`src/rtl/carpma_hakemi_pkg.sv`:
```
// Shared codes for the multiplier arbiter: operation encodings, owner tags and
// the per-stage tracking record.
package carpma_hakemi_pkg;

  localparam logic [1:0] CARPMA_MUL    = 2'b00;
  localparam logic [1:0] CARPMA_MULH   = 2'b01;
  localparam logic [1:0] CARPMA_MULHSU = 2'b10;
  localparam logic [1:0] CARPMA_MULHU  = 2'b11;

  localparam logic HAKEM_SAHIP0 = 1'b0;
  localparam logic HAKEM_SAHIP1 = 1'b1;

  typedef struct packed {
    logic gecerli;
    logic sahip;
  } izleme_t;

endpackage

```
`src/rtl/carpma_izleyici.sv`:
```
// Tracks which port owns each operation inside the multiplier pipeline.
// Shifts in lockstep with the multiplier and freezes with it on a hold.
module carpma_izleyici
  import carpma_hakemi_pkg::*;
#(
  parameter int unsigned GECIKME = 1
) (
  input  logic clk_i,
  input  logic rst_i,
  input  logic tutma_i,
  input  logic yukle_gecerli_i,
  input  logic yukle_sahip_i,
  output logic bas_gecerli_o,
  output logic bas_sahip_o,
  output logic herhangi_o
);

  izleme_t r_asama [GECIKME];

  genvar gi;
  generate
    for (gi = 0; gi < GECIKME; gi++) begin : g_asama
      if (gi == 0) begin : g_ilk
        always_ff @(posedge clk_i or posedge rst_i) begin
          if (rst_i) begin
            r_asama[gi] <= '0;
          end else if (!tutma_i) begin
            r_asama[gi] <= '{gecerli: yukle_gecerli_i, sahip: yukle_sahip_i};
          end
        end
      end else begin : g_sonraki
        always_ff @(posedge clk_i or posedge rst_i) begin
          if (rst_i) begin
            r_asama[gi] <= '0;
          end else if (!tutma_i) begin
            r_asama[gi] <= r_asama[gi-1];
          end
        end
      end
    end
  endgenerate

  always_comb begin
    herhangi_o = 1'b0;
    for (int i = 0; i < GECIKME; i++) begin
      herhangi_o = herhangi_o | r_asama[i].gecerli;
    end
  end

  assign bas_gecerli_o = r_asama[GECIKME-1].gecerli;
  assign bas_sahip_o   = r_asama[GECIKME-1].sahip;

endmodule

```
`src/rtl/carpma_hakemi.sv`:
```
// Round-robin arbiter sharing one multiplier between two requesters; results
// return to their owner after the pipeline latency, stalling on backpressure.
module carpma_hakemi
  import carpma_hakemi_pkg::*;
#(
  parameter int unsigned GECIKME = 1
) (
  input  logic        clk_i,
  input  logic        rst_i,
  input  logic        istek0_gecerli_i,
  output logic        istek0_hazir_o,
  input  logic [1:0]  istek0_kontrol_i,
  input  logic [31:0] istek0_deger1_i,
  input  logic [31:0] istek0_deger2_i,
  output logic        sonuc0_gecerli_o,
  input  logic        sonuc0_hazir_i,
  output logic [31:0] sonuc0_o,
  input  logic        istek1_gecerli_i,
  output logic        istek1_hazir_o,
  input  logic [1:0]  istek1_kontrol_i,
  input  logic [31:0] istek1_deger1_i,
  input  logic [31:0] istek1_deger2_i,
  output logic        sonuc1_gecerli_o,
  input  logic        sonuc1_hazir_i,
  output logic [31:0] sonuc1_o,
  output logic        carp_durdur_o,
  output logic [1:0]  carp_kontrol_o,
  output logic [31:0] carp_deger1_o,
  output logic [31:0] carp_deger2_o,
  input  logic [31:0] carp_sonuc_i,
  output logic        mesgul_o
);

  logic w_bas_gecerli;
  logic w_bas_sahip;
  logic w_herhangi;
  logic w_durdur;
  logic w_verildi;
  logic w_kazanan;
  logic r_son_verilen;

  assign w_durdur = w_bas_gecerli &
                    ~((w_bas_sahip == HAKEM_SAHIP1) ? sonuc1_hazir_i : sonuc0_hazir_i);

  // Grants are masked during reset so no handshake completes while it is held.
  always_comb begin
    w_verildi = 1'b0;
    w_kazanan = HAKEM_SAHIP0;
    if (!w_durdur && !rst_i) begin
      if (istek0_gecerli_i && istek1_gecerli_i) begin
        w_verildi = 1'b1;
        w_kazanan = ~r_son_verilen;
      end else if (istek0_gecerli_i) begin
        w_verildi = 1'b1;
        w_kazanan = HAKEM_SAHIP0;
      end else if (istek1_gecerli_i) begin
        w_verildi = 1'b1;
        w_kazanan = HAKEM_SAHIP1;
      end
    end
  end

  always_ff @(posedge clk_i or posedge rst_i) begin
    if (rst_i) begin
      r_son_verilen <= HAKEM_SAHIP1;
    end else if (w_verildi) begin
      r_son_verilen <= w_kazanan;
    end
  end

  // Idle cycles feed zeros so the multiplier's internal state stays deterministic.
  always_comb begin
    carp_kontrol_o = CARPMA_MUL;
    carp_deger1_o  = '0;
    carp_deger2_o  = '0;
    if (w_verildi) begin
      if (w_kazanan == HAKEM_SAHIP1) begin
        carp_kontrol_o = istek1_kontrol_i;
        carp_deger1_o  = istek1_deger1_i;
        carp_deger2_o  = istek1_deger2_i;
      end else begin
        carp_kontrol_o = istek0_kontrol_i;
        carp_deger1_o  = istek0_deger1_i;
        carp_deger2_o  = istek0_deger2_i;
      end
    end
  end

  carpma_izleyici #(
    .GECIKME(GECIKME)
  ) u_izleyici (
    .clk_i          (clk_i),
    .rst_i          (rst_i),
    .tutma_i        (w_durdur),
    .yukle_gecerli_i(w_verildi),
    .yukle_sahip_i  (w_kazanan),
    .bas_gecerli_o  (w_bas_gecerli),
    .bas_sahip_o    (w_bas_sahip),
    .herhangi_o     (w_herhangi)
  );

  assign istek0_hazir_o   = w_verildi & (w_kazanan == HAKEM_SAHIP0);
  assign istek1_hazir_o   = w_verildi & (w_kazanan == HAKEM_SAHIP1);
  assign sonuc0_gecerli_o = w_bas_gecerli & (w_bas_sahip == HAKEM_SAHIP0);
  assign sonuc1_gecerli_o = w_bas_gecerli & (w_bas_sahip == HAKEM_SAHIP1);
  assign sonuc0_o         = carp_sonuc_i;
  assign sonuc1_o         = carp_sonuc_i;
  assign carp_durdur_o    = w_durdur;
  assign mesgul_o         = w_herhangi;

endmodule

```
`config.mk`:
```
export PLATFORM = ihp-sg13g2
export DESIGN_NAME = carpma_hakemi
export DESIGN_NICKNAME = d
export VERILOG_FILES = /design/src/rtl/carpma_hakemi_pkg.sv /design/src/rtl/carpma_izleyici.sv /design/src/rtl/carpma_hakemi.sv
export SDC_FILE = /design/constraint.sdc
export NUM_CORES = 1
export LEC_CHECK = 0
export BUFFER_PORTS_ARGS = -buffer_cell sg13g2_buf_4
export CAP_MARGIN = 40
export CELL_PAD_IN_SITES_DETAIL_PLACEMENT = 1
export CELL_PAD_IN_SITES_GLOBAL_PLACEMENT = 2
export CORE_MARGIN = 18
export CORE_UTILIZATION = 14
export CTS_BUF_LIST = sg13g2_buf_4
export DETAILED_ROUTE_END_ITERATION = 16
export PLACE_DENSITY_LB_ADDON = 0.1
export SYNTH_ARGS = -nofsm -noshare
export SYNTH_HDL_FRONTEND = slang
export SYNTH_SLANG_ARGS = --single-unit
```
`constraint.sdc`:
```
create_clock -name clk_i -period 2.7 [get_ports clk_i]
set_input_delay 0.405 -clock clk_i [delete_from_list [all_inputs] [get_ports clk_i]]
set_output_delay 0.405 -clock clk_i [all_outputs]
set_load 0.1 [all_outputs]
```
==> impl_metrics.csv, run 1 <==
group,metric,value,unit
worst_hold_path,min_path_type,"reg -> reg",
sta,skew,2.42,ps
cells_and_area,final_cell_mix,"buf_4, nand2_1, a21oi_1",
power_and_ir_drop,finalPower,0.807,mW
critical_path,worst_r2r_endpoint,"u_izleyici.bas_sahip_o",
floorplan,dieArea,33100,µm²
logic_synthesis,yosys.area.top_type,"nand2_1",
cells_and_area,multiInputGateArea,1900,µm²
critical_path,ff2ff_path_depth,6,
floorplan,rows,38,
sta,setup_viol,0,
floorplan,die_w,182,µm
route,vias,2267,
sta,hold_slack,287,ps
grt,grt_overflow_total,0,
floorplan,die_h,182,µm
cells_and_area,seqCellArea,147,µm²
logic_synthesis,synth_cells,309,
sta,drv_fanout,0,
route,drt_iter0_drc,74,
critical_path,cp-start-kind,"primary input",
run,maxCapViolCount,0,
clock_tree,cts_tree,"done",
logic_synthesis,yosysTopAreaCellShare,32.4,%
critical_path,worst-path-max-fanout,8,
route,wl_per_cell,31.5,µm
grt,groute.usage.overall,5.78,%
cells_and_area,nets,638,
outcome,outcome,"complete, no violations",
worst_hold_path,hold_depth,1,
placed_design,io_buffers,209,
floorplan,tap_cells,0,
sta,finalSetupTns,0,ps
clock_tree,clockRootBuffer,"buf_4",
route,first_pass_iters,4,
logic_synthesis,syn_nets,479,
critical_path,crit_type,"in -> out",
worst_hold_path,hold_start,"r_son_verilen",
sta,final_hold_viol_count,0,
grt,grt_pass1_vias,2604,
critical_path,required,2300,ps
power_and_ir_drop,power_density,150,nW/µm²
power_and_ir_drop,ir_worst_vdd,0.00291,V
logic_synthesis,ys_top_cells_by_area,"nand2_1, buf_1, a21oi_2",
grt,grt_pass1_wl,21100,µm
clock_tree,numCtsBuffers,3,
critical_path,reg2reg_setup_slack,1510,ps
floorplan,start_util,14.3,%
logic_synthesis,ys_seq_area_share,4.93,%
critical_path,r2r-start,"r_son_verilen",
clock_tree,postCtsSetupRepairBufs,0,
logic_synthesis,synth.cell_area,2980,µm²
power_and_ir_drop,p_leak,973,nW
floorplan,pin_count,306,
sta,period_share,72.2,%
placed_design,dp_hpwl,13500,µm
route,wl,14700,µm
route,drcViolationCount,0,
sta,slew_headroom,90.2,%
cells_and_area,n_antenna_cell,0,
floorplan,fp.coreArea,20900,µm²
clock_tree,cts_sinks,3,
grt,antenna_found_initial,0,
cells_and_area,drive_above_1_share,53.1,%
sta,layout_min_cycle_time,1950,ps
route,avgViaCountPerCell,4.85,
clock_tree,cts_buffer_depth,2,
logic_synthesis,ys_warn_count,1,
clock_tree,postCtsHoldBufs,0,
logic_synthesis,synth_cell_types,19,
sta,rsz0062_at_grt,"false",
placed_design,gp_congestion,0.592,
logic_synthesis,ys_seq_elements,3,
sta,slew_violations,0,
critical_path,critPathCaptureType,"output port",
clock_tree,cts_htree_levels,1,
route,antenna_left,0,
clock_tree,clk_pin_slew,30,ps
grt,grt_max_degree,9,
clock_tree,clkLatencyLatePin,160,ps
sta,timing.fmax,0.513,GHz
critical_path,crit_start,"rst_i",
sta,worstMarginPinSlew,247,ps
cells_and_area,nFillCells,1649,
clock_tree,cts-resized-gates,0,
critical_path,arrival,1540,ps
worst_hold_path,hold_end,"r_son_verilen",
cells_and_area,final_common_cell,"buf_4",
cells_and_area,area_growth,80.8,%
logic_synthesis,postSynthAreaPerCell,9.65,µm²
-- synth_stat cells --
master	number
inv_1	5
a21o_1	2
buf_16	4
o21ai_1	1
buf_2	7
nor2b_1	2
and2_1	1
nand2_1	133
nor3_2	1
nor2_1	1
a21oi_2	31
buf_1	67
nor3_1	1
mux2_1	1
buf_4	4
a21oi_1	38
buf_8	5
dfrbpq_1	3
nand2b_2	2
-- through the flow --
| stage | utilization (%) | instances | cell area, µm² | setup WS [ps] |
|---|---|---|---|---|
| 2_1_floorplan | - | 309 | 2980 | 790 |
| 3_3_place_gp | 25.6 | 463 | 5350 | 693 |
| 3_5_place_dp | 25.6 | 463 | 5350 | 698 |
| 4_1_cts | 25.8 | 467 | 5390 | 697 |
| 5_1_grt | 25.8 | 467 | 5390 | 575 |
| 6_report | 25.8 | 467 | 5390 | 750 |
-- critical path: stages --
cell      delay, ps
buf_4            70
inv_1            90
o21ai_1          80
nand2b_2        180
buf_2           140
buf_2           140
buf_1           160
a21oi_2          90
buf_4           180
-- where the power goes --
group / switching, mW / internal, mW / total (mW)
sequential: 0.00410 / 0.0697 / 0.0738
combinational: 0.445 / 0.230 / 0.675
clock: 0.0167 / 0.0414 / 0.0590
total: 0.466 / 0.341 / 0.807
-- worst max-delay path by stage --
stage | endpoint | slack, ps | cells past startpoint
after floorplan | istek1_hazir_o | 790 | 4
after global placement | carp_deger2_o[1] | 690 | 8
after detailed placement | carp_deger1_o[12] | 700 | 8
after CTS | carp_deger1_o[12] | 700 | 8
after global routing | carp_deger2_o[5] | 580 | 8
final | carp_deger2_o[24] | 750 | 9
-- layout make-up --
type                            count  share of cell area (%)
Clock buffer                        3                   0.807
Clock inverter                      1                   0.101
Inverter                            5                   0.505
Multi-Input combinational cell    214                    35.3
Sequential cell                     3                    2.72
Timing Repair Buffer              241                    60.6
-- registers in the layout (all words and copies together) (netlist names) --
register / flops
r_son_verilen: 1
u_izleyici.bas_gecerli_o: 1
u_izleyici.bas_sahip_o: 1
-- routing by layer --
layer | vias to the layer above | global-route usage (%) | wire length, µm
Metal1 | 1232 | - | -
Metal2 | 1012 | 14.1 | 7960
Metal3 | 23 | 9.33 | 6600
Metal4 | 0 | 0.259 | 145
Metal5 | - | 0 | 0
-- cell families (layout without fill, tap and decap cells) --
family	after synthesis	in the layout	share of synthesized area [%]
multiplexers	1	1	0.608
AND/OR/NAND/NOR	141	141	35.3
buffers and inverters	92	250	31.3
flip-flops	3	3	4.93
AO/OA/AOI/OAI	72	72	27.8
(Power assumes the default switching activity.)
==> run 2: changes to the inputs <==
--- a/config.mk
+++ b/config.mk
@@ -5,12 +5,13 @@
 export SDC_FILE = /design/constraint.sdc
 export NUM_CORES = 1
 export LEC_CHECK = 0
+export ABC_AREA = 1
 export BUFFER_PORTS_ARGS = -buffer_cell sg13g2_buf_4
 export CAP_MARGIN = 40
 export CELL_PAD_IN_SITES_DETAIL_PLACEMENT = 1
 export CELL_PAD_IN_SITES_GLOBAL_PLACEMENT = 2
 export CORE_MARGIN = 18
-export CORE_UTILIZATION = 14
+export CORE_UTILIZATION = 13
 export CTS_BUF_LIST = sg13g2_buf_4
 export DETAILED_ROUTE_END_ITERATION = 16
 export PLACE_DENSITY_LB_ADDON = 0.1
==> constraint.sdc (replaced) <==
create_clock -name clk_i -period 1.6 [get_ports clk_i]
set_input_delay 0.24 -clock clk_i [delete_from_list [all_inputs] [get_ports clk_i]]
set_output_delay 0.24 -clock clk_i [all_outputs]
set_load 0.1 [all_outputs]
==> run 2 against run 1 <==
  * Synthesized cell count increased by 28%
  * Design area increased by 28%
  * Non-clock buffer count grew 37
  * Register-to-register slack lost 870 ps
  * Critical path depth unchanged
  * Critical endpoint is now carp_deger2_o[14]
==> impl_metrics.csv, run 2 <==
group,metric,value,unit
cells_and_area,final_common_cell,"buf_4",
cells_and_area,final_cell_mix,"buf_4, nand3_1, nor3_1, nand2b_1, nor2_2",
sta,layout_min_cycle_time,1510,ps
clock_tree,cts_htree_levels,1,
critical_path,critPathCaptureType,"output port",
floorplan,fp.coreArea,26800,µm²
logic_synthesis,yosysTopAreaCellShare,17.9,%
route,first_pass_iters,4,
sta,finalWorstSetupSlack,93.5,ps
sta,worstMarginPinSlew,181,ps
cells_and_area,area_growth,95.0,%
clock_tree,clkLatencyLatePin,160,ps
clock_tree,cts_buffer_depth,2,
power_and_ir_drop,p_leak,1260,nW
floorplan,tap_cells,0,
logic_synthesis,synth_most_common_cell,"buf_1",
cells_and_area,n_antenna_cell,0,
logic_synthesis,syn_nets,566,
sta,period_share,94.2,%
power_and_ir_drop,ir_worst_vdd,0.00600,V
sta,final_hold_viol_count,0,
run,maxCapViolCount,0,
sta,drv_fanout,0,
clock_tree,clk_pin_slew,30,ps
sta,slew_headroom,92.8,%
logic_synthesis,synth.cell_area,3540,µm²
grt,antenna_found_initial,0,
grt,grt_overflow_total,0,
route,avgViaCountPerCell,5.10,
floorplan,die_h,201,µm
placed_design,io_buffers,209,
cells_and_area,final_util,25.8,%
clock_tree,numCtsBuffers,3,
outcome,outcome,"complete, no violations",
logic_synthesis,ys_seq_area_share,4.15,%
clock_tree,cts_sinks,3,
logic_synthesis,synth_cell_types,15,
grt,grt_pass1_wl,25600,µm
sta,setup_viol,0,
logic_synthesis,ys_top_cells_by_area,"nand3_1, nand2b_1, nor3_1",
placed_design,gp_congestion,0.564,
logic_synthesis,synth_common_cells,"buf_1, nand3_1, nor2_1",
floorplan,die_w,201,µm
critical_path,required,1360,ps
route,vias,2940,
sta,finalSetupTns,0,ps
clock_tree,postCtsHoldBufs,0,
floorplan,pin_count,306,
logic_synthesis,ys_warn_count,1,
cells_and_area,nets,747,
placed_design,dpl_worst_slack,69.8,ps
clock_tree,cts_tree,"done",
critical_path,crit_type,"reg -> out",
logic_synthesis,yosys.area.top_type,"nand3_1",
critical_path,cp-start-kind,"flop",
sta,skew,0.465,ps
route,wl_per_cell,31.0,µm
route,drt_iter0_drc,86,
grt,grt_pass1_vias,3391,
worst_hold_path,min_path_type,"reg -> reg",
floorplan,start_util,13.2,%
floorplan,rows,43,
placed_design,dp_hpwl,16000,µm
cells_and_area,drive_above_1_share,54.2,%
logic_synthesis,synth-main-ff-cell,"dfrbpq_1",
power_and_ir_drop,power_density,283,nW/µm²
critical_path,arrival,1270,ps
sta,slew_violations,0,
critical_path,worst-path-max-fanout,8,
placed_design,placed_area,6590,µm²
logic_synthesis,synth_cells,396,
power_and_ir_drop,finalPower,1.95,mW
logic_synthesis,postSynthAreaPerCell,8.93,µm²
sta,timing.fmax,0.664,GHz
grt,grt_max_degree,9,
clock_tree,clockRootBuffer,"buf_4",
cells_and_area,stdcell_area,6900,µm²
route,antenna_left,0,
logic_synthesis,ys_seq_elements,3,
route,drcViolationCount,0,
route,wl,17800,µm
floorplan,dieArea,40400,µm²
grt,groute.usage.overall,5.57,%
-- run 2: cell count changes in the layout (fill, tap and decap cells not counted), moves of 38 or more --
cell / delta
nor3_1: +66
nand2b_1: +67
a21oi_1: -38
nand2_1: -129
nor2_2: +67
nand3_1: +70
-- run 2: cell type report --
class                   instances  area, µm²
fillers                      2065      19900
inverters                       8       43.5
flip-flops and latches          3        149
repair buffers                278       3980
multi-input cells             283       2680
clock buffers                   3       43.5
clock inverters                 1       5.44
-- run 2: kinds of logic (layout without fill, tap and decap cells) --
kind of cell | Yosys count | count (layout) | share of synthesized area (%)
flops | 3 | 3 | 4.15
buf+inv | 110 | 290 | 26.9
simple gates | 281 | 281 | 68.4
compound gates | 2 | 2 | 0.513
-- run 2: where the power goes --
| group | switching, mW | internal, mW |
|---|---|---|
| logic | 1.08 | 0.640 |
| clock network | 0.0287 | 0.0699 |
| registers | 0.00916 | 0.121 |
| total | 1.12 | 0.831 |
-- run 2: through the flow --
step / hold WS [ps] / cells
finish: 303 / 576
global placement: 302 / 571
global route: 328 / 576
detailed placement: 308 / 571
floorplan: 268 / 396
CTS: 316 / 575
-- run 2: worst max-delay path, stage by stage, from the launching register on --
cell	delay, ps
dfrbpq_1	210
inv_1	50
nand3_1	60
nand2_2	70
nor2_2	120
buf_8	120
buf_1	120
nand3_1	130
nor2_2	90
buf_8	120
-- run 2: what timing repair did --
action	4_1_cts	5_1_grt
pin swaps	0	3
setup buffers	0	1
gates resized for setup	1	32
endpoints found under the setup margin	1	56
-- run 2: final timing paths --
path | from | slack, ps | cells past startpoint | endpoint
min in group asynchronous | rst_i | 450 | 3 | u_izleyici.bas_gecerli_o
worst min register to register | r_son_verilen | 300 | 2 | r_son_verilen
worst max-delay path | u_izleyici.bas_sahip_o | 90 | 9 | carp_deger2_o[14]
max in group asynchronous | rst_i | 1130 | 3 | u_izleyici.bas_sahip_o
worst max register to register | r_son_verilen | 640 | 5 | r_son_verilen
worst min-delay path | r_son_verilen | 300 | 2 | r_son_verilen
-- run 2: routing by layer --
| layer | routed length [µm] | GRT usage (%) | vias up | share of wire, % |
|---|---|---|---|---|
| Metal1 | - | - | 1584 | - |
| Metal2 | 9170 | 12.7 | 1326 | 51 |
| Metal3 | 8550 | 9.68 | 30 | 48 |
| Metal4 | 129 | 0.175 | 0 | 0.72 |
| Metal5 | 0 | 0 | - | 0 |
==> run 3: changes to the inputs <==
--- a/config.mk
+++ b/config.mk
@@ -6,14 +6,14 @@
 export NUM_CORES = 1
 export LEC_CHECK = 0
 export ABC_AREA = 1
-export BUFFER_PORTS_ARGS = -buffer_cell sg13g2_buf_4
 export CAP_MARGIN = 40
 export CELL_PAD_IN_SITES_DETAIL_PLACEMENT = 1
 export CELL_PAD_IN_SITES_GLOBAL_PLACEMENT = 2
 export CORE_MARGIN = 18
-export CORE_UTILIZATION = 13
+export CORE_UTILIZATION = 25
 export CTS_BUF_LIST = sg13g2_buf_4
 export DETAILED_ROUTE_END_ITERATION = 16
+export DONT_BUFFER_PORTS = 1
 export PLACE_DENSITY_LB_ADDON = 0.1
 export SYNTH_ARGS = -nofsm -noshare
 export SYNTH_HDL_FRONTEND = slang
==> run 3 against run 2 <==
  * Sequential power about the same
  * Die area down 41%
  * Critical endpoint is now carp_deger1_o[0]
  * Design area down 26%
  * Worst hold slack better by 1.1 ps
  * Largest power group unchanged
  * Clock skew about the same
  * Final cell count down 24%
  * First-iteration DRC count up 38%
  * Flip-flop and latch count unchanged
  * Highest routed layer unchanged
==> impl_metrics.csv, run 3 (synthesis gave the netlist of run 2 again) <==
group,metric,value,unit
outcome,outcome,"complete, no violations",
power_and_ir_drop,combPwrFrac,87.5,%
cells_and_area,n_antenna_cell,0,
power_and_ir_drop,switching_share,60.0,%
placed_design,placed_area,5020,µm²
sta,finalWorstSetupSlack,126,ps
cells_and_area,final_cell_mix,"nand3_1, buf_8, nor3_1, nand2b_1, nor2_2",
clock_tree,numCtsBuffers,3,
critical_path,crit_type,"reg -> out",
power_and_ir_drop,internal_power,0.722,mW
cells_and_area,nets,608,
cells_and_area,final_common_cell,"nand3_1",
placed_design,gp_congestion,0.575,
sta,slew_violations,0,
sta,setup_viol,0,
cells_and_area,drive_above_1_share,37.8,%
sta,skew,0.280,ps
route,first_pass_iters,4,
sta,layout_min_cycle_time,1470,ps
route,routed-wl-metal3,6350,µm
critical_path,cp_slowest_cell,"dfrbpq_2",
worst_hold_path,min_path_type,"reg -> reg",
critical_path,crit_top_cell,"nand3_1",
clock_tree,cts_buffer_depth,2,
clock_tree,clockRootBuffer,"buf_4",
clock_tree,clkLatencyLatePin,150,ps
critical_path,path_cells,"inv_1, nand3_1, nand3_1, buf_2, buf_1, nor3_1, nor2_2, buf_8",
cells_and_area,stdcell_count,437,
floorplan,tap_cells,0,
critical_path,cp-start-kind,"flop",
floorplan,die_h,155,µm
placed_design,dpl.cell_count,432,
floorplan,pin_count,306,
placed_design,dp_hpwl,12800,µm
power_and_ir_drop,finalPower,1.81,mW
route,wl_per_cell,32.6,µm
power_and_ir_drop,p_leak,555,nW
sta,worstMarginPinSlew,427,ps
power_and_ir_drop,p_sw,1.08,mW
critical_path,worst-path-max-fanout,8,
route,wl,14200,µm
floorplan,die_w,155,µm
grt,grt_pass1_vias,2638,
placed_design,io_buffers,0,
route,drt_iter0_drc,119,
sta,rsz0062_at_grt,"false",
critical_path,required,1360,ps
route,antenna_left,0,
power_and_ir_drop,ir_worst_vdd,0.00394,V
route,routedLengthmetal2,7840,µm
floorplan,dieArea,24000,µm²
grt,groute.usage.overall,7.59,%
power_and_ir_drop,power_density,354,nW/µm²
floorplan,start_util,25.5,%
grt,grt_pass1_wl,20200,µm
clock_tree,clk_pin_slew,30,ps
clock_tree,cts_htree_levels,1,
critical_path,crit_family,"buffers and inverters",
critical_path,critPathCaptureType,"output port",
run,maxCapViolCount,0,
cells_and_area,area_growth,44.3,%
sta,period_share,92.1,%
cells_and_area,stdcell_area,5110,µm²
power_and_ir_drop,clkPwrFrac,5.2,%
clock_tree,cts_tree,"done",
placed_design,dpl_worst_slack,181,ps
route,vias,2460,
critical_path,slowest_delay,200,ps
grt,grt_overflow_total,0,
sta,final_hold_viol_count,0,
critical_path,arrival,1230,ps
clock_tree,cts_sinks,3,
route,avgViaCountPerCell,5.63,
floorplan,rows,31,
sta,drv_fanout,0,
grt,grt_max_degree,9,
clock_tree,postCtsHoldBufs,0,
grt,antenna_found_initial,0,
floorplan,fp.coreArea,13900,µm²
sta,slew_headroom,83.0,%
critical_path,critPathBufInv,4,
sta,hold_slack,304,ps
cells_and_area,final_util,36.8,%
route,drcViolationCount,0,
sta,finalSetupTns,0,ps
sta,timing.fmax,0.678,GHz
power_and_ir_drop,seqPwrFrac,7.2,%
route,wl_metal4,41,µm
==> run 3: cell types whose count changed in the layout (fill, tap and decap cells not counted), sizes merged <==
cell  delta
buf    -139
==> run 3: repair_timing <==
action	in CTS	in global routing
setup buffers	0	1
endpoints found under the setup margin	0	56
resized for setup	0	12
==> run 3: per-layer routing <==
metal / up-vias / GRT usage [%] / share of wire [%]
Metal4: 0 / 0.0575 / 0.29
Metal3: 16 / 12.0 / 45
Metal5: - / 0 / 0
Metal2: 1138 / 19.1 / 55
Metal1: 1306 / - / -
==> run 3: cell type report <==
class / instances / area, µm²
fill: 1102 / 8790
clock buffer: 3 / 43.5
sequential: 3 / 151
multi-input combinational: 283 / 2680
clock inverter: 1 / 5.44
inverter: 8 / 43.5
timing repair buffer: 139 / 2180
==> run 3: power by group through the flow <==
stage                     combinational (mW)  clock, mW  sequential, mW
after global placement                  1.57          0           0.131
after floorplan                         1.39          0           0.145
after global routing                    1.66      0.104           0.133
after CTS                               1.58     0.0967           0.131
final                                   1.58     0.0948           0.131
after detailed placement                1.58          0           0.131
==> run 3: worst reg2reg max path, delay by kind of cell (launching register included) <==
family	cells	stage delay, ps
and+or+nand+nor	2	260
AOI/OAI and AO/OA	1	70
buffers and inverters	2	310
DFF	1	200
==> run 3: path summary, 6_finish.rpt <==
path | cells past startpoint | start | endpoint | slack (ps)
worst max-delay path | 8 | u_izleyici.bas_sahip_o | carp_deger1_o[0] | 130
worst min-delay path | 2 | r_son_verilen | r_son_verilen | 300
worst max register to register | 5 | u_izleyici.bas_sahip_o | u_izleyici.bas_sahip_o | 640
worst min register to register | 2 | r_son_verilen | r_son_verilen | 300
max in group asynchronous | 1 | rst_i | u_izleyici.bas_sahip_o | 1260
min in group asynchronous | 1 | rst_i | u_izleyici.bas_gecerli_o | 320
